==> config.mk <==
export PLATFORM = asap7
export DESIGN_NAME = reg_access_seq
export DESIGN_NICKNAME = d
export VERILOG_FILES = /design/src/rtl/reg_access_pkg.sv /design/src/rtl/reg_access_seq.sv
export SDC_FILE = /design/constraint.sdc
export NUM_CORES = 1
export LEC_CHECK = 0
export BUFFER_PORTS_ARGS = -buffer_cell BUFx2_ASAP7_75t_R
export CELL_PAD_IN_SITES_DETAIL_PLACEMENT = 1
export CELL_PAD_IN_SITES_GLOBAL_PLACEMENT = 2
export CORE_UTILIZATION = 26
export CORNER = BC
export CTS_CLUSTER_SIZE = 14
export DETAILED_ROUTE_END_ITERATION = 10
export GPL_TIMING_DRIVEN = 0
export HOLD_SLACK_MARGIN = 2.0
export PLACE_DENSITY_LB_ADDON = 0.1
export SYNTH_ARGS = -nofsm -noshare
export SYNTH_HDL_FRONTEND = slang
export SYNTH_SLANG_ARGS = --single-unit
==> constraint.sdc <==
# times in ps, capacitances in fF
create_clock -name clk -period 140 [get_ports clk]
set_clock_uncertainty 15 [all_clocks]
set_input_delay 28 -clock clk [delete_from_list [all_inputs] [get_ports clk]]
set_output_delay 28 -clock clk [all_outputs]
set_load 0.5 [all_outputs]
==> src/rtl/reg_access_pkg.sv <==
// reg_access_pkg: shared sequencer state encoding and default widths for the
// register file, the execute unit and the sequencer.
package reg_access_pkg;
    localparam int DEF_DATA_W = 8;
    localparam int DEF_ADDR_W = 2;
    localparam int DEF_OPC_W  = 4;
    typedef enum logic [1:0] {IDLE, READ, EXEC, WB} state_e;
endpackage

==> src/rtl/reg_access_seq.sv <==
// reg_access_seq: read-execute-writeback instruction sequencer for a small register file.
// Define REG_ACCESS_SEQ_ZFLAG_EN to add the zero_flag output.
module reg_access_seq #(
    parameter int DATA_W = reg_access_pkg::DEF_DATA_W,
    parameter int ADDR_W = reg_access_pkg::DEF_ADDR_W,
    parameter int OPC_W  = reg_access_pkg::DEF_OPC_W
) (
    input  logic              clk,
    input  logic              rst,
    input  logic              req_valid,
    output logic              req_ready,
    input  logic [ADDR_W-1:0] req_rx,
    input  logic [ADDR_W-1:0] req_ry,
    input  logic [OPC_W-1:0]  req_opcode,
    input  logic              req_wb,
    output logic [ADDR_W-1:0] rf_rd_addr_a,
    output logic [ADDR_W-1:0] rf_rd_addr_b,
    input  logic [DATA_W-1:0] rf_rd_data_a,
    input  logic [DATA_W-1:0] rf_rd_data_b,
    output logic              rf_we,
    output logic [ADDR_W-1:0] rf_wr_addr,
    output logic [DATA_W-1:0] rf_wr_data,
    output logic              exe_valid,
    output logic [OPC_W-1:0]  exe_opcode,
    output logic [DATA_W-1:0] exe_opa,
    output logic [DATA_W-1:0] exe_opb,
    input  logic              exe_done,
    input  logic [DATA_W-1:0] exe_result,
`ifdef REG_ACCESS_SEQ_ZFLAG_EN
    output logic              zero_flag,
`endif
    output logic              done
);
    import reg_access_pkg::*;

    state_e            state_q, state_d;
    logic [ADDR_W-1:0] rx_q, rx_d, ry_q, ry_d;
    logic [OPC_W-1:0]  opc_q, opc_d;
    logic              wb_q, wb_d;
    logic [DATA_W-1:0] opa_q, opa_d, opb_q, opb_d, res_q, res_d;
`ifdef REG_ACCESS_SEQ_ZFLAG_EN
    logic              zf_q, zf_d;
`endif

    always_comb begin
        state_d = state_q;
        rx_d    = rx_q;
        ry_d    = ry_q;
        opc_d   = opc_q;
        wb_d    = wb_q;
        opa_d   = opa_q;
        opb_d   = opb_q;
        res_d   = res_q;
`ifdef REG_ACCESS_SEQ_ZFLAG_EN
        zf_d    = zf_q;
`endif
        case (state_q)
            IDLE: if (req_valid) begin
                state_d = READ;
                rx_d    = req_rx;
                ry_d    = req_ry;
                opc_d   = req_opcode;
                wb_d    = req_wb;
            end
            READ: begin
                state_d = EXEC;
                opa_d   = rf_rd_data_a;
                opb_d   = rf_rd_data_b;
            end
            EXEC: if (exe_done) begin
                state_d = WB;
                res_d   = exe_result;
            end
            WB: begin
                state_d = IDLE;
`ifdef REG_ACCESS_SEQ_ZFLAG_EN
                zf_d    = (res_q == '0);
`endif
            end
            default: state_d = IDLE;
        endcase
    end

    always_ff @(posedge clk) begin
        if (rst) begin
            state_q <= IDLE;
            rx_q    <= '0;
            ry_q    <= '0;
            opc_q   <= '0;
            wb_q    <= 1'b0;
            opa_q   <= '0;
            opb_q   <= '0;
            res_q   <= '0;
`ifdef REG_ACCESS_SEQ_ZFLAG_EN
            zf_q    <= 1'b0;
`endif
        end else begin
            state_q <= state_d;
            rx_q    <= rx_d;
            ry_q    <= ry_d;
            opc_q   <= opc_d;
            wb_q    <= wb_d;
            opa_q   <= opa_d;
            opb_q   <= opb_d;
            res_q   <= res_d;
`ifdef REG_ACCESS_SEQ_ZFLAG_EN
            zf_q    <= zf_d;
`endif
        end
    end

    assign req_ready    = (state_q == IDLE);
    assign exe_valid    = (state_q == EXEC);
    assign done         = (state_q == WB);
    assign rf_we        = (state_q == WB) && wb_q;
    assign rf_rd_addr_a = rx_q;
    assign rf_rd_addr_b = ry_q;
    assign rf_wr_addr   = rx_q;
    assign rf_wr_data   = res_q;
    assign exe_opcode   = opc_q;
    assign exe_opa      = opa_q;
    assign exe_opb      = opb_q;
`ifdef REG_ACCESS_SEQ_ZFLAG_EN
    // Valid during the writeback cycle itself, then held until the next one.
    assign zero_flag    = (state_q == WB) ? (res_q == '0) : zf_q;
`endif
endmodule

==> asap7_excerpts/config.mk <==
# Some lines of asap7/config.mk
# A value set with ?= is a default, which the design's own settings replace.
export DONT_USE_CELLS          = *x1p*_ASAP7* *xp*_ASAP7*
export DONT_USE_CELLS          += SDF* ICG*
export MIN_ROUTING_LAYER       ?= M2
export MIN_CLK_ROUTING_LAYER   ?= M4
export MAX_ROUTING_LAYER       ?= M7
==> asap7_excerpts/tech.lef <==
# Some lines of asap7/lef/asap7_tech_1x_201209.lef
LAYER M1
  TYPE ROUTING ;
  DIRECTION VERTICAL ;
  PITCH 0.036 ;
  WIDTH 0.018 ;
END M1
LAYER M2
  TYPE ROUTING ;
  DIRECTION HORIZONTAL ;
  WIDTH 0.018 ;
  PITCH 0.045 0.036 ;
END M2
LAYER M3
  TYPE ROUTING ;
  DIRECTION VERTICAL ;
  PITCH 0.036 ;
  WIDTH 0.018 ;
END M3
LAYER M4
  TYPE ROUTING ;
  DIRECTION HORIZONTAL ;
  PITCH 0.048 ;
  WIDTH 0.024 ;
END M4
LAYER M5
  TYPE ROUTING ;
  DIRECTION VERTICAL ;
  PITCH 0.048 ;
  WIDTH 0.024 ;
END M5
LAYER M6
  TYPE ROUTING ;
  DIRECTION HORIZONTAL ;
  PITCH 0.064 ;
  WIDTH 0.032 ;
END M6
LAYER M7
  TYPE ROUTING ;
  DIRECTION VERTICAL ;
  PITCH 0.064 ;
  WIDTH 0.032 ;
  TYPE ROUTING ;
  DIRECTION VERTICAL ;
END M7
# Some lines of asap7/lef/asap7sc7p5t_28_R_1x_220121a.lef
SITE asap7sc7p5t
  CLASS CORE ;
  SIZE 0.054 BY 0.270 ;
END asap7sc7p5t
==> asap7_excerpts/setRC.tcl <==
# Some lines of asap7/setRC.tcl
# Resistance in kohm and capacitance in fF, per um of wire. Final timing uses extracted values instead.
set_layer_rc -layer M2 -resistance 4.62311E-02 -capacitance 1.84542E-01
set_layer_rc -layer M3 -resistance 3.63251E-02 -capacitance 1.53955E-01
set_layer_rc -layer M4 -resistance 2.03083E-02 -capacitance 1.89434E-01
set_layer_rc -layer M5 -resistance 1.93005E-02 -capacitance 1.71593E-01
set_layer_rc -layer M6 -resistance 1.18619E-02 -capacitance 1.76146E-01
set_layer_rc -layer M7 -resistance 1.25311E-02 -capacitance 1.47030E-01
set_wire_rc -signal -resistance 3.23151E-02 -capacitance 1.73323E-01
set_wire_rc -clock -resistance 5.13971E-02 -capacitance 1.44549E-01
==> asap7_excerpts/cells.lib <==
/* Excerpt of the cell library that the flow read, with its values unchanged. Cells: for some kinds
   of gate, the type with the most instances after synthesis of the first run. Some cells of the
   worst setup path after synthesis of the first run are included. Some of that path's arcs have
   their delay table, with only the index points near the path's slews and loads. Of an arc's
   conditions, only those that set its delay on the path are kept. Further tables are examples, with
   their first few index points only. Units and nominal conditions, the same in each file, are given
   once. Other cells, attributes and tables are omitted. */
/* asap7/lib/NLDM/asap7sc7p5t_AO_RVT_FF_nldm_211120.lib.gz */
library (asap7sc7p5t_AO_RVT_FF_nldm_211120) {
  delay_model : table_lookup;
  capacitive_load_unit (1,ff);
  leakage_power_unit : "1pW";
  time_unit : "1ps";
  voltage_unit : "1V";
  input_threshold_pct_fall : 50;
  input_threshold_pct_rise : 50;
  nom_temperature : 0;
  nom_voltage : 0.77;
  output_threshold_pct_fall : 50;
  output_threshold_pct_rise : 50;
  slew_lower_threshold_pct_fall : 10;
  slew_lower_threshold_pct_rise : 10;
  slew_upper_threshold_pct_fall : 90;
  slew_upper_threshold_pct_rise : 90;
  operating_conditions (PVT_0P77V_0C) {
    process : 1;
    temperature : 0;
    voltage : 0.77;
  }
  lu_table_template (delay_template_7x7_x1) {
    variable_1 : input_net_transition;
    variable_2 : total_output_net_capacitance;
  }
  cell (AO21x1_ASAP7_75t_R) {
    area : 0.08748;
    pin (Y) {
      direction : output;
      function : "(A1 * A2) + (B)";
      max_capacitance : 46.08;
      timing () {
        related_pin : "B";
        timing_sense : positive_unate;
        timing_type : combinational;
        when : "(!A1 * A2)";
        cell_rise (delay_template_7x7_x1) {
          index_1 ("10, 20");
          index_2 ("0.72, 1.44, 2.88");
          values ( \
            "11.8318, 13.9384, 17.8686", \
            "13.9533, 16.1035, 20.0729" \
          );
        }
      }
    }
    pin (A1) {
      direction : input;
      capacitance : 0.620008;
    }
    pin (A2) {
      direction : input;
      capacitance : 0.634173;
    }
    pin (B) {
      direction : input;
      capacitance : 0.634463;
    }
  }
}
/* asap7/lib/NLDM/asap7sc7p5t_INVBUF_RVT_FF_nldm_220122.lib.gz */
library (asap7sc7p5t_INVBUF_RVT_FF_nldm_211120) {
  lu_table_template (delay_template_7x7_x1) {
    variable_1 : input_net_transition;
    variable_2 : total_output_net_capacitance;
  }
  cell (BUFx3_ASAP7_75t_R) {
    area : 0.08748;
    pin (Y) {
      direction : output;
      function : "A";
      max_capacitance : 92.16;
      timing () {
        related_pin : "A";
        timing_sense : positive_unate;
        timing_type : combinational;
        cell_rise (delay_template_7x7_x1) {
          index_1 ("5, 10, 20, 40");
          index_2 ("5.76, 11.52");
          values ( \
            "16.1685, 21.4832", \
            "17.6644, 22.9715", \
            "20.3944, 25.6585", \
            "24.0605, 29.4169" \
          );
        }
      }
    }
    pin (A) {
      direction : input;
      capacitance : 0.693513;
    }
  }
  cell (BUFx4f_ASAP7_75t_R) {
    area : 0.11664;
    pin (Y) {
      direction : output;
      function : "A";
      max_capacitance : 184.32;
      timing () {
        related_pin : "A";
        timing_sense : positive_unate;
        timing_type : combinational;
        cell_rise (delay_template_7x7_x1) {
          index_1 ("10, 20, 40, 80");
          index_2 ("2.88, 5.76, 11.52");
          values ( \
            "13.8758, 16.171, 20.2855", \
            "16.5135, 18.815, 22.9114", \
            "20.0382, 22.4149, 26.6022", \
            "24.6329, 27.1057, 31.3138" \
          );
        }
      }
    }
    pin (A) {
      direction : input;
      capacitance : 1.08995;
    }
  }
  cell (INVx1_ASAP7_75t_R) {
    area : 0.04374;
    leakage_power () {
      value : 32.6162;
    }
    pin (Y) {
      direction : output;
      function : "!A";
      max_capacitance : 46.08;
    }
    pin (A) {
      direction : input;
      capacitance : 0.683716;
    }
  }
}
/* asap7/lib/NLDM/asap7sc7p5t_OA_RVT_FF_nldm_211120.lib.gz */
library (asap7sc7p5t_OA_RVT_FF_nldm_211120) {
  cell (OA211x2_ASAP7_75t_R) {
    area : 0.11664;
    leakage_power () {
      value : 109.87;
    }
    pin (Y) {
      direction : output;
      function : "(A1 * B * C) + (A2 * B * C)";
      max_capacitance : 92.16;
    }
    pin (A1) {
      direction : input;
      capacitance : 0.541166;
    }
    pin (A2) {
      direction : input;
      capacitance : 0.570419;
    }
    pin (B) {
      direction : input;
      capacitance : 0.437017;
    }
    pin (C) {
      direction : input;
      capacitance : 0.447261;
    }
  }
}
/* asap7/lib/NLDM/asap7sc7p5t_SIMPLE_RVT_FF_nldm_211120.lib.gz */
library (asap7sc7p5t_SIMPLE_RVT_FF_nldm_250407) {
  lu_table_template (delay_template_7x7) {
    variable_1 : input_net_transition;
    variable_2 : total_output_net_capacitance;
  }
  cell (AND5x1_ASAP7_75t_R) {
    area : 0.11664;
    pin (Y) {
      direction : output;
      function : "(A * B * C * D * E)";
      max_capacitance : 368.64;
      timing () {
        related_pin : "B";
        timing_sense : positive_unate;
        timing_type : combinational;
        cell_rise (delay_template_7x7) {
          index_1 ("5, 10, 20");
          index_2 ("5.76, 11.52");
          values ( \
            "40.5019, 56.44", \
            "41.4794, 57.4004", \
            "43.4719, 59.4063" \
          );
        }
      }
    }
    pin (A) {
      direction : input;
      capacitance : 0.565781;
    }
    pin (B) {
      direction : input;
      capacitance : 0.521039;
    }
    pin (C) {
      direction : input;
      capacitance : 0.519626;
    }
    pin (D) {
      direction : input;
      capacitance : 0.519304;
    }
    pin (E) {
      direction : input;
      capacitance : 0.560405;
    }
  }
}
/* asap7/lib/NLDM/asap7sc7p5t_SEQ_RVT_FF_nldm_220123.lib */
library (asap7sc7p5t_SEQ_RVT_FF_nldm_220123) {
  lu_table_template (delay_template_7x7) {
    variable_1 : input_net_transition;
    variable_2 : total_output_net_capacitance;
  }
  power_lut_template (passive_power_template_7x1) {
    variable_1 : input_transition_time;
  }
  cell (DFFHQNx1_ASAP7_75t_R) {
    area : 0.2916;
    leakage_power () {
      value : 150.698;
    }
    pin (QN) {
      direction : output;
      function : "IQN";
      max_capacitance : 46.08;
      timing () {
        related_pin : "CLK";
        timing_sense : non_unate;
        timing_type : rising_edge;
        cell_rise (delay_template_7x7) {
          index_1 ("5, 10, 20");
          index_2 ("1.44, 2.88, 5.76");
          values ( \
            "37.0862, 42.5329, 51.6495", \
            "38.6193, 44.0722, 53.2093", \
            "41.225, 46.6707, 55.7888" \
          );
        }
      }
    }
    pin (CLK) {
      direction : input;
      capacitance : 0.52201;
      internal_power () {
        when : "(!D * !QN)";
        fall_power (passive_power_template_7x1) {
          index_1 ("5, 10");
          values ( \
            "0.729938, 0.724046" \
          );
        }
      }
    }
    pin (D) {
      direction : input;
      capacitance : 0.62135;
    }
    ff (IQN,IQNN) {
      clocked_on : "CLK";
      next_state : "!D";
    }
  }
}
Use of the excerpt's cells after synthesis of the first run
{"cell": "DFFHQNx1", "n": 35, "area_um2": 10.206}
{"cell": "INVx1", "n": 35, "area_um2": 1.531}
{"cell": "OA211x2", "n": 25, "area_um2": 2.916}
{"cell": "AO21x1", "n": 9, "area_um2": 0.787}
{"cell": "AND5x1", "n": 8, "area_um2": 0.933}
{"cell": "BUFx3", "n": 4, "area_um2": 0.350}
{"cell": "BUFx4f", "n": 1, "area_um2": 0.117}
{"cell": "other types (10)", "n": 55, "area_um2": 5.103}
{"cell": "all cells", "n": 172, "area_um2": 21.943}

Worst setup path after synthesis of the first run, arc by arc
OpenSTA, ideal clock, no wires.
{"block": "synth_launch", "kind": "register to register", "launch_clock_arrival_ps": 0.0}
{"cell": "DFFHQNx1", "pins": "CLK to QN", "edges": "rise to rise", "input_slew_ps": 0.0, "fanout": 4, "load_cap_fF": 5.17, "cell_delay_ps": 48.2}
{"cell": "BUFx4f", "pins": "A to Y", "edges": "rise to rise", "input_slew_ps": 38.7, "fanout": 10, "load_cap_fF": 6.27, "cell_delay_ps": 22.5}
{"cell": "BUFx3", "pins": "A to Y", "edges": "rise to rise", "input_slew_ps": 13.3, "fanout": 10, "load_cap_fF": 6.12, "cell_delay_ps": 18.9}
{"cell": "AND5x1", "pins": "B to Y", "edges": "rise to rise", "input_slew_ps": 15.4, "fanout": 1, "load_cap_fF": 0.63, "cell_delay_ps": 28.4}
{"cell": "AO21x1", "pins": "B to Y", "edges": "rise to rise", "input_slew_ps": 11.8, "fanout": 1, "load_cap_fF": 0.62, "cell_delay_ps": 11.9}
{"block": "synth_path_end", "t_arrival_ps": 130.0, "t_required_ps": 109.8, "slack_ps": -20.2}

==> metrics.cfg, run 1 <==
[finish]
fin_area_um2 = 37.6
drive_gt1_share_pct = 62.3
instances_no_fill = 368
multi_input_area_um2 = 10.0
fill_cells = 573
num-nets-final = 338
register_area_um2 = 10.2
diodes = 0
areaGrowthSynthToFinish_pct = 71.6

[floorplan]
die_h_um = 11.2
ioPinCount = 75
num_rows = 33
die_x_um = 11.2
initial_core_util_pct = 27.0
die_area_um2 = 125
core_area_um2 = 81.3

[yosys]
yosysTopAreaCellShare_pct = 46.5
synth_simple_gate_area_share_pct = 21.9
synth_top_area_cell = DFFHQNx1
ys_seq_area_share_pct = 46.5
ys_ff_latch = 35
netlist_area_um2 = 21.9
synth_compound_area_share_pct = 17.3
synth_fa_ha_area_share_pct = 0
async_flop_share_pct = 0
syn_inst = 172
synth.distinct_cells = 17
ys_top_cells_by_count = DFFHQNx1, INVx1, OA211x2, OR3x1
synth-xor-area-share_pct = 0
synth_nets = 209
yosys_warnings = 1
synthTopCellsByArea = DFFHQNx1, OA211x2, OR3x1, INVx1, AND5x1
synth_comb_area_leader = simple AND/OR/NAND/NOR gates
syn_area_per_cell_um2 = 0.128
ys.flop_type = DFFHQNx1

[grt]
grt_max_degree = 11
grt_pass1_wl_um = 925
grt_pass1_vias = 2037
grt_usage_pct = 5.88
gr-total-overflow = 0

[timing]
rsz0062_at_grt = yes
worst_slew_pin_slew_ps = 36.0
setup_tns_ps = -941
timing.fmax_mhz = 5150
maxSlewHeadroom_pct = 88.7
setup_ws_ps = -54.3
slew_violations = 0
hold_slack_ps = 2.93
period_needed_ps = 194
setup_viol = 73
post-route-period-util_pct = 139
hold_viol = 0

[power_and_ir_drop]
powerDensity_nw_per_um2 = 25600
p_leak_nw = 27.1
total_power_mw = 0.962
vdd_drop_max_uv = 5490

[clock_network]
cts_buffers = 5
cts_max_path_buffers = 2
cts-htree-levels = 2
clk_pin_slew_ps = 25
cts_tree = done
clock-sinks = 35
clk_latency_ps = 38
cts_root_buffer = BUFx2

[setup_path]
rrSetupSlack_ps = -25
worstSetupStartpointType = flip-flop
end_kind = output port
path_cells = BUFx6f, BUFx12f, BUFx6f, AND2x4, BUFx6f
cp_slowest_cell = DFFHQNx2
crit_required_ps = 97
cp_max_fo = 3
crit_top_cell = BUFx6f
cp-startpoint = state_q[0]$_SDFFE_PP0P_
critPathArrivalTime_ps = 151
r2r-start = state_q[1]$_SDFFE_PP0P_
critPathKind = reg2out
cpPeakStageDelay_ps = 48

[detailed_routing]
remaining_drc_errors = 0
via_per_inst = 5.27
dr.pass1.iters = 3
vias = 1940
avgRoutedWirePerCell_um = 1.60
wirelength_um = 588
antenna_left = 0
dr.first_iter.drc_count = 80

[place]
hpwl_um = 403
gp_congestion = 0.508
port-buffer-count = 72
place_area_um2 = 30.8
dp.cells = 310

[min_path]
hold_path_class = in2reg
hold_path_startpoint = exe_result[4]

[status]
violations = negative setup slack
outcome = finished, violations left

[run]
max-cap-violations = 0

==> registers in the layout, summed over array words and instances (netlist names) <==
signal,flops
exe_opcode,4
state_q,2
rf_rd_addr_b,2
rf_wr_data,8
rf_rd_addr_a,2
wb_q,1
exe_opb,8
exe_opa,8
==> per-stage QoR <==
step / util (%) / setup slack, ps
after global routing: 46.3 / -61.5
after CTS: 45.0 / -57.0
after global placement: 37.9 / -29.8
after detailed placement: 37.9 / -29.7
final: 46.3 / -54.3
after floorplan: - / -12.6
==> area by class of cell <==
type	count	share of cell area, %
Buffer	15	5.69
Sequential cell	35	27.1
Clock buffer	8	1.78
Inverter	37	4.69
Timing Repair Buffer	122	28.9
Multi-Input combinational cell	85	26.6
Tap cell	66	5.11
==> worst max-delay path, delay by kind of cell (launching register included) <==
| kind | cells | cell delay (ps) |
|---|---|---|
| buf+inv | 4 | 52 |
| flops | 1 | 48 |
| simple gates | 1 | 14 |
==> placed cells by master, fill, tap and decap left out <==
| master | Yosys | final |
|---|---|---|
| DFFHQNx1 | 35 | 34 |
| INVx1 | 35 | 34 |
| INVx6 | 0 | 1 |
| BUFx12f | 0 | 5 |
| NAND2x1 | 9 | 9 |
| AO21x1 | 9 | 9 |
| AND5x1 | 8 | 1 |
| OA21x2 | 1 | 1 |
| INVx4 | 2 | 1 |
| AND5x2 | 0 | 7 |
| OA211x2 | 25 | 25 |
| AND2x4 | 0 | 3 |
| OR3x1 | 18 | 17 |
| NAND3x2 | 1 | 1 |
| BUFx3 | 4 | 59 |
| INVx3 | 0 | 1 |
| NOR2x1 | 9 | 9 |
| DFFHQNx2 | 0 | 1 |
| BUFx2 | 7 | 62 |
| BUFx4f | 1 | 2 |
| OR3x2 | 0 | 1 |
| AND3x1 | 1 | 1 |
| AND2x2 | 4 | 1 |
| BUFx6f | 3 | 17 |
==> cell families (layout without fill, tap and decap cells) <==
group	after synthesis	in the layout
compound gates	35	35
buf+inv	52	182
flops	35	35
simple gates	50	50
==> path summary, 6_finish.rpt <==
kind | end | depth (start not counted)
max | exe_valid | 5
min | rf_wr_data[4]$_SDFFE_PP0P_ | 3
max reg2reg | rf_rd_addr_b[0]$_SDFFE_PP0P_ | 7
min reg2reg | exe_opa[3]$_SDFFE_PP0P_ | 2
==> report_power, final <==
part / internal, mW / total [mW] / switching (mW)
sequential: 0.420 / 0.433 / 0.0133
clock: 0.0915 / 0.220 / 0.129
combinational: 0.195 / 0.309 / 0.113
total: 0.707 / 0.962 / 0.256
==> routing by layer <==
| layer | wire length, µm | track usage [%] |
|---|---|---|
| M2 | 229 | 11.6 |
| M3 | 270 | 11.5 |
| M4 | 55 | 3.38 |
| M5 | 33 | 2.39 |
| M6 | 0 | 0 |
| M7 | 0 | 0 |
==> what timing repair did <==
item | CTS | global route
hold buffers | 13 | 4
gates resized for setup | 65 | 5
endpoints found under the hold margin | 17 | 4
endpoints found under the setup margin | 67 | 73
gates cloned | 3 | 0
pin swaps | 4 | 7
setup buffers | 26 | 5
Power figures use the tool's default switching activity.
==> inputs of run 2 (changes only) <==
--- a/config.mk
+++ b/config.mk
@@ -6,7 +6,7 @@
 export NUM_CORES = 1
 export LEC_CHECK = 0
 export BUFFER_PORTS_ARGS = -buffer_cell BUFx2_ASAP7_75t_R
-export CELL_PAD_IN_SITES_DETAIL_PLACEMENT = 1
+export CELL_PAD_IN_SITES_DETAIL_PLACEMENT = 0
 export CELL_PAD_IN_SITES_GLOBAL_PLACEMENT = 2
 export CORE_UTILIZATION = 26
 export CORNER = BC
@@ -14,7 +14,7 @@
 export DETAILED_ROUTE_END_ITERATION = 10
 export GPL_TIMING_DRIVEN = 0
 export HOLD_SLACK_MARGIN = 2.0
-export PLACE_DENSITY_LB_ADDON = 0.1
+export PLACE_DENSITY = 0.88
 export SYNTH_ARGS = -nofsm -noshare
 export SYNTH_HDL_FRONTEND = slang
 export SYNTH_SLANG_ARGS = --single-unit
==> run 2 against run 1 <==
  * The flow still finishes with violations (negative setup slack)
  * Register-to-register slack barely moved
  * Critical path type unchanged
  * Hold slack got worse by 0.23 ps
  * Highest routed layer unchanged
  * Combinational power about the same
  * First-iteration DRC count decreased by 59%
==> metrics.cfg, run 2 (synthesized netlist as in run 1, its figures left out) <==
[floorplan]
ioPinCount = 75  ; unchanged
num_rows = 33  ; unchanged
die_x_um = 11.2  ; unchanged
die_area_um2 = 125  ; unchanged
initial_core_util_pct = 27.0  ; unchanged
core_area_um2 = 81.3  ; unchanged
die_h_um = 11.2  ; unchanged

[clock_network]
clk_pin_slew_ps = 24  ; was 25 ps
cts-htree-levels = 2  ; unchanged
cts_buffers = 5  ; unchanged
cts_tree = done  ; unchanged
clk_latency_ps = 37  ; was 38 ps
cts_max_path_buffers = 2  ; unchanged
cts_root_buffer = BUFx2  ; unchanged
clock-sinks = 35  ; unchanged

[timing]
setup_tns_ps = -908  ; was -941 ps
post-route-period-util_pct = 139  ; about the same
slew_violations = 0  ; unchanged
setup_ws_ps = -55.2  ; was -54.3 ps
timing.fmax_mhz = 5120  ; was 5150 MHz
setup_viol = 66  ; was 73
maxSlewHeadroom_pct = 88.8  ; was 88.7%
period_needed_ps = 195  ; was 194 ps
rsz0062_at_grt = yes  ; unchanged
worst_slew_pin_slew_ps = 36.0  ; about the same
hold_viol = 0  ; unchanged

[setup_path]
end_kind = output port  ; unchanged
rrSetupSlack_ps = -25  ; about the same
crit_required_ps = 97  ; about the same
reg2regPathDepth = 7  ; unchanged
r2r-start = state_q[1]$_SDFFE_PP0P_  ; unchanged
cp-startpoint = state_q[0]$_SDFFE_PP0P_  ; unchanged
rr_endpoint = exe_opa[7]$_SDFFE_PP0P_  ; was rf_rd_addr_b[0]$_SDFFE_PP0P_
critPathArrivalTime_ps = 152  ; was 151 ps
critPathKind = reg2out  ; unchanged
cp_max_fo = 6  ; was 3
worstSetupStartpointType = flip-flop  ; unchanged

[grt]
grt_pass1_wl_um = 897  ; was 925 µm
grt_usage_pct = 5.70  ; was 5.88%
grt_pass1_vias = 2007  ; was 2037
grt_max_degree = 11  ; unchanged
gr-total-overflow = 0  ; unchanged

[place]
port-buffer-count = 72  ; unchanged
dp_slack_ps = -30.4  ; was -29.7 ps
hpwl_um = 382  ; was 403 µm
gp_congestion = 0.527  ; was 0.508

[detailed_routing]
avgRoutedWirePerCell_um = 1.50  ; was 1.60 µm
wirelength_um = 552  ; was 588 µm
antenna_left = 0  ; unchanged
dr.first_iter.drc_count = 33  ; was 80
vias = 1963  ; was 1940
via_per_inst = 5.33  ; was 5.27
remaining_drc_errors = 0  ; unchanged
dr.pass1.iters = 2  ; was 3

[power_and_ir_drop]
powerDensity_nw_per_um2 = 26100  ; was 25600 nW/µm²
p_leak_nw = 27.0  ; was 27.1 nW
p_seq_share_pct = 44.0  ; was 45.0%
p_int_mw = 0.731  ; was 0.707 mW
total_power_mw = 0.984  ; was 0.962 mW
switching_share_pct = 25.8  ; was 26.6%
pwr-share-clk_pct = 24.4  ; was 22.9%
p_sw_mw = 0.253  ; was 0.256 mW
p_comb_share_pct = 31.7  ; was 32.1%
vdd_drop_max_uv = 6170  ; was 5490 µV

[finish]
final_common_cell = BUFx3  ; was BUFx2
num-nets-final = 339  ; was 338
fin_util_pct = 46.4  ; was 46.3%
mostFrequentLayoutCells = BUFx3, BUFx2, INVx1, DFFHQNx1, OA211x2  ; was BUFx2, BUFx3, INVx1, DFFHQNx1, OA211x2
diodes = 0  ; unchanged
drive_gt1_share_pct = 62.3  ; unchanged
areaGrowthSynthToFinish_pct = 71.8  ; was 71.6%
fill_cells = 462  ; was 573
register_area_um2 = 10.2  ; unchanged
multi_input_area_um2 = 10.1  ; was 10.0 µm²

[run]
max-cap-violations = 0  ; unchanged

[status]
violations = negative setup slack  ; unchanged
outcome = finished, violations left  ; unchanged

[min_path]
hold_end = rf_wr_data[3]$_SDFFE_PP0P_  ; was rf_wr_data[4]$_SDFFE_PP0P_
hold_path_class = in2reg  ; unchanged
hold_path_startpoint = exe_result[3]  ; was exe_result[4]
hold_path_depth = 3  ; unchanged

## run 2: per-layer routing
metal | global-route usage, % | wire length, µm
M7 | 0 | 0
M6 | 0 | 0
M5 | 2.63 | 38
M4 | 3.08 | 59
M3 | 10.8 | 243
M2 | 11.5 | 211
## run 2: worst max-delay path by stage
stage | endpoint | depth (start not counted)
floorplan | rf_rd_addr_a[1]$_SDFFE_PP0P_ | 4
global placement | rf_we | 5
detailed placement | rf_we | 5
CTS | rf_we | 5
global route | rf_we | 5
finish | rf_we | 5
## run 2: layout make-up
cell class | instances | area share [%]
Inverter | 37 | 4.68
Tap cell | 66 | 5.10
Timing Repair Buffer | 123 | 29.1
Sequential cell | 35 | 27.1
Buffer | 15 | 5.38
Multi-Input combinational cell | 85 | 26.8
Clock buffer | 7 | 1.89
## run 2: critical path, stage by stage (launching register included)
cell and delay, ps:
DFFHQNx2 48, BUFx6f 17, BUFx12f 13, OR3x1 18, INVx1 7, BUFx3 12
## run 2: stage by stage
step | instance area, µm² | cells | hold slack (ps)
after floorplan | 23.7 | 172 | 23.7
after global placement | 30.8 | 310 | 34.9
after detailed placement | 30.8 | 310 | 34.8
after CTS | 37.2 | 364 | 2.05
after global routing | 37.7 | 368 | 1.73
final | 37.7 | 368 | 2.70
## run 2: what timing repair did
action / in CTS / in global routing
setup endpoints to repair: 67 / 73
endpoints found under the hold margin: 17 / 2
resized for setup: 76 / 13
setup buffers: 28 / 6
pin swaps: 12 / 2
hold buffers: 14 / 2
gates cloned: 5 / 0
## run 2: power groups by stage
stage	logic [mW]	clock network [mW]	registers [mW]
2_1_floorplan	0.143	0	0.450
3_3_place_gp	0.215	0	0.451
3_5_place_dp	0.215	0	0.451
4_1_cts	0.309	0.245	0.433
5_1_grt	0.327	0.255	0.435
6_report	0.312	0.240	0.433
==> inputs of run 3 (changes only) <==
--- a/config.mk
+++ b/config.mk
@@ -12,7 +12,6 @@
 export CORNER = BC
 export CTS_CLUSTER_SIZE = 14
 export DETAILED_ROUTE_END_ITERATION = 10
-export GPL_TIMING_DRIVEN = 0
 export HOLD_SLACK_MARGIN = 2.0
 export PLACE_DENSITY = 0.88
 export SYNTH_ARGS = -nofsm -noshare
==> run 3 against run 2 <==
  * Power is 4.5% lower
  * Register-to-register slack worse by 8 ps
  * Utilization is 1.4 points lower
  * Clock power is 8.7% lower
  * Routed wire length is 1.8% higher
  * Non-clock buffer count is 11 lower
  * First-iteration DRC count is 12% lower
  * The flow still finishes with violations (negative setup slack)
  * Via count is 0.31% lower
==> metrics.cfg, run 3 (synthesized netlist as in run 1, its figures left out) <==
[status]
violations = negative setup slack  ; unchanged
outcome = finished, violations left  ; unchanged

[clock_network]
clock-sinks = 35  ; unchanged
clk_latency_ps = 37  ; about the same
cts_buffers = 5  ; unchanged
cts_root_buffer = BUFx2  ; unchanged
cts_tree = done  ; unchanged
cts_max_path_buffers = 2  ; unchanged
cts-htree-levels = 2  ; unchanged
clk_pin_slew_ps = 24  ; about the same

[setup_path]
critPathKind = reg2out  ; unchanged
critPathCapture = rf_we  ; unchanged
critPathArrivalTime_ps = 136  ; was 152 ps
critical-path-top-delay-family = flip-flops  ; unchanged
r2r-start = state_q[1]$_SDFFE_PP0P_  ; unchanged
cp_max_fo = 5  ; was 6
cp-startpoint = state_q[0]$_SDFFE_PP0P_  ; unchanged
end_kind = output port  ; unchanged
rrSetupSlack_ps = -33  ; was -25 ps
path_depth = 3  ; was 5
path_cells = OR3x1, INVx1, BUFx3  ; was BUFx6f, BUFx12f, OR3x1, INVx1, BUFx3
worstSetupStartpointType = flip-flop  ; unchanged
reg2regPathDepth = 8  ; was 7
cpPeakStageDelay_ps = 55  ; was 48 ps
crit_buf_inv = 2  ; was 4
cp_slowest_cell = DFFHQNx2  ; unchanged
crit_required_ps = 97  ; about the same
rr_endpoint = exe_opcode[1]$_SDFFE_PP0P_  ; was exe_opa[7]$_SDFFE_PP0P_

[timing]
timing.fmax_mhz = 5580  ; was 5120 MHz
maxSlewHeadroom_pct = 91.0  ; was 88.8%
period_needed_ps = 179  ; was 195 ps
post-route-period-util_pct = 128  ; was 139%
worst_slew_pin_slew_ps = 28.6  ; was 36.0 ps
setup_ws_ps = -39.3  ; was -55.2 ps
rsz0062_at_grt = yes  ; unchanged
hold_slack_ps = 3.62  ; was 2.70 ps
hold_viol = 0  ; unchanged
setup_viol = 73  ; was 66
slew_violations = 0  ; unchanged

[detailed_routing]
remaining_drc_errors = 0  ; unchanged
avgRoutedWirePerCell_um = 1.55  ; was 1.50 µm
vias = 1957  ; was 1963
top_layer_used = M5  ; unchanged
via_per_inst = 5.41  ; was 5.33
dr.pass1.iters = 3  ; was 2
wl_m4_um = 48  ; was 59 µm
route.m3.wl_um = 249  ; was 243 µm
antenna_left = 0  ; unchanged
wirelength_um = 562  ; was 552 µm
dr.first_iter.drc_count = 29  ; was 33
wl_m2_um = 227  ; was 211 µm

[grt]
grt_pass1_wl_um = 898  ; was 897 µm
grt_pass1_vias = 2056  ; was 2007
gr-total-overflow = 0  ; unchanged
grt_usage_pct = 5.63  ; was 5.70%
grt_max_degree = 15  ; was 11

[place]
port-buffer-count = 74  ; was 72
dp.cells = 308  ; was 310
hpwl_um = 377  ; was 382 µm
dp_slack_ps = -11.8  ; was -30.4 ps
gp_congestion = 0.517  ; was 0.527

[finish]
drive_gt1_share_pct = 61.8  ; was 62.3%
num-nets-final = 332  ; was 339
final_common_cell = BUFx3  ; unchanged
diodes = 0  ; unchanged
areaGrowthSynthToFinish_pct = 66.6  ; was 71.8%
mostFrequentLayoutCells = BUFx3, BUFx2, INVx1, DFFHQNx1, OA211x2  ; unchanged
instances_no_fill = 362  ; was 368

[floorplan]
initial_core_util_pct = 27.0  ; unchanged
num_rows = 33  ; unchanged
core_area_um2 = 81.3  ; unchanged
die_x_um = 11.2  ; unchanged
die_h_um = 11.2  ; unchanged
ioPinCount = 75  ; unchanged
die_area_um2 = 125  ; unchanged

[min_path]
hold_path_class = in2reg  ; unchanged

[power_and_ir_drop]
powerDensity_nw_per_um2 = 25700  ; was 26100 nW/µm²
vdd_drop_max_uv = 4630  ; was 6170 µV
p_leak_nw = 25.8  ; was 27.0 nW

[run]
max-cap-violations = 0  ; unchanged

-- run 3: cell types whose count changed in the layout (fill, tap and decap cells not counted), moves of 2 or more --
cell	before	now
INVx8	0	3
BUFx12f	3	0
BUFx6f	20	15
AND2x4	4	6
BUFx3	62	60
-- run 3: per-layer routing --
layer  up-vias  track usage, %
M7           -               0
M6           0               0
M5           0            2.70
M4          47            2.66
M3         100            10.3
M2         995            12.1
M1         815               -
-- run 3: layout make-up --
cell class | count | area (µm²)
Sequential cell | 35 | 10.2
Timing Repair Buffer | 127 | 11.2
Tap cell | 66 | 1.92
Timing Repair inverter | 2 | 0.292
Multi-Input combinational cell | 87 | 10.4
Clock buffer | 8 | 0.671
Fill cell | 437 | 44.8
Inverter | 37 | 1.78
-- run 3: worst register-to-register path: cells and delay by family, from the launching register on --
family	cells	stage delay (ps)
buf+inv	5	75
flops	1	40
compound gates	1	25
simple gates	2	19
-- run 3: worst min-delay path by stage --
stage | start | endpoint | slack [ps] | cells past startpoint
2_1_floorplan | req_opcode[0] | exe_opcode[0]$_SDFFE_PP0P_ | 24 | 1
3_5_place_dp | rf_wr_data[4]$_SDFFE_PP0P_ | rf_wr_data[4]$_SDFFE_PP0P_ | 35 | 2
4_1_cts | exe_result[0] | rf_wr_data[0]$_SDFFE_PP0P_ | 2 | 3
6_report | exe_result[4] | rf_wr_data[4]$_SDFFE_PP0P_ | 4 | 3
3_3_place_gp | rf_wr_data[4]$_SDFFE_PP0P_ | rf_wr_data[4]$_SDFFE_PP0P_ | 35 | 2
5_1_grt | req_opcode[2] | exe_opcode[2]$_SDFFE_PP0P_ | 2 | 3
-- run 3: where the power goes --
part | switching (mW) | internal [mW]
sequential | 0.0139 | 0.420
combinational | 0.114 | 0.174
clock | 0.127 | 0.0914
total | 0.255 | 0.686
-- run 3: stage by stage --
stage / setup TNS, ps / utilization [%] / total power, mW / area (µm²)
2_1_floorplan: -215 / - / 0.593 / 23.7
3_3_place_gp: -252 / 37.2 / 0.653 / 30.3
3_5_place_dp: -278 / 37.2 / 0.653 / 30.3
4_1_cts: -1061 / 44.3 / 0.945 / 36.1
5_1_grt: -1328 / 45.0 / 0.971 / 36.6
6_report: -975 / 45.0 / 0.941 / 36.6
-- run 3: timing repair --
item / 4_1_cts / 5_1_grt
setup buffers: 25 / 3
hold endpoints to repair: 11 / 4
hold buffers: 11 / 4
gates resized for setup: 77 / 7
pin swaps: 10 / 5
gates cloned: 6 / 0
endpoints found under the setup margin: 71 / 73
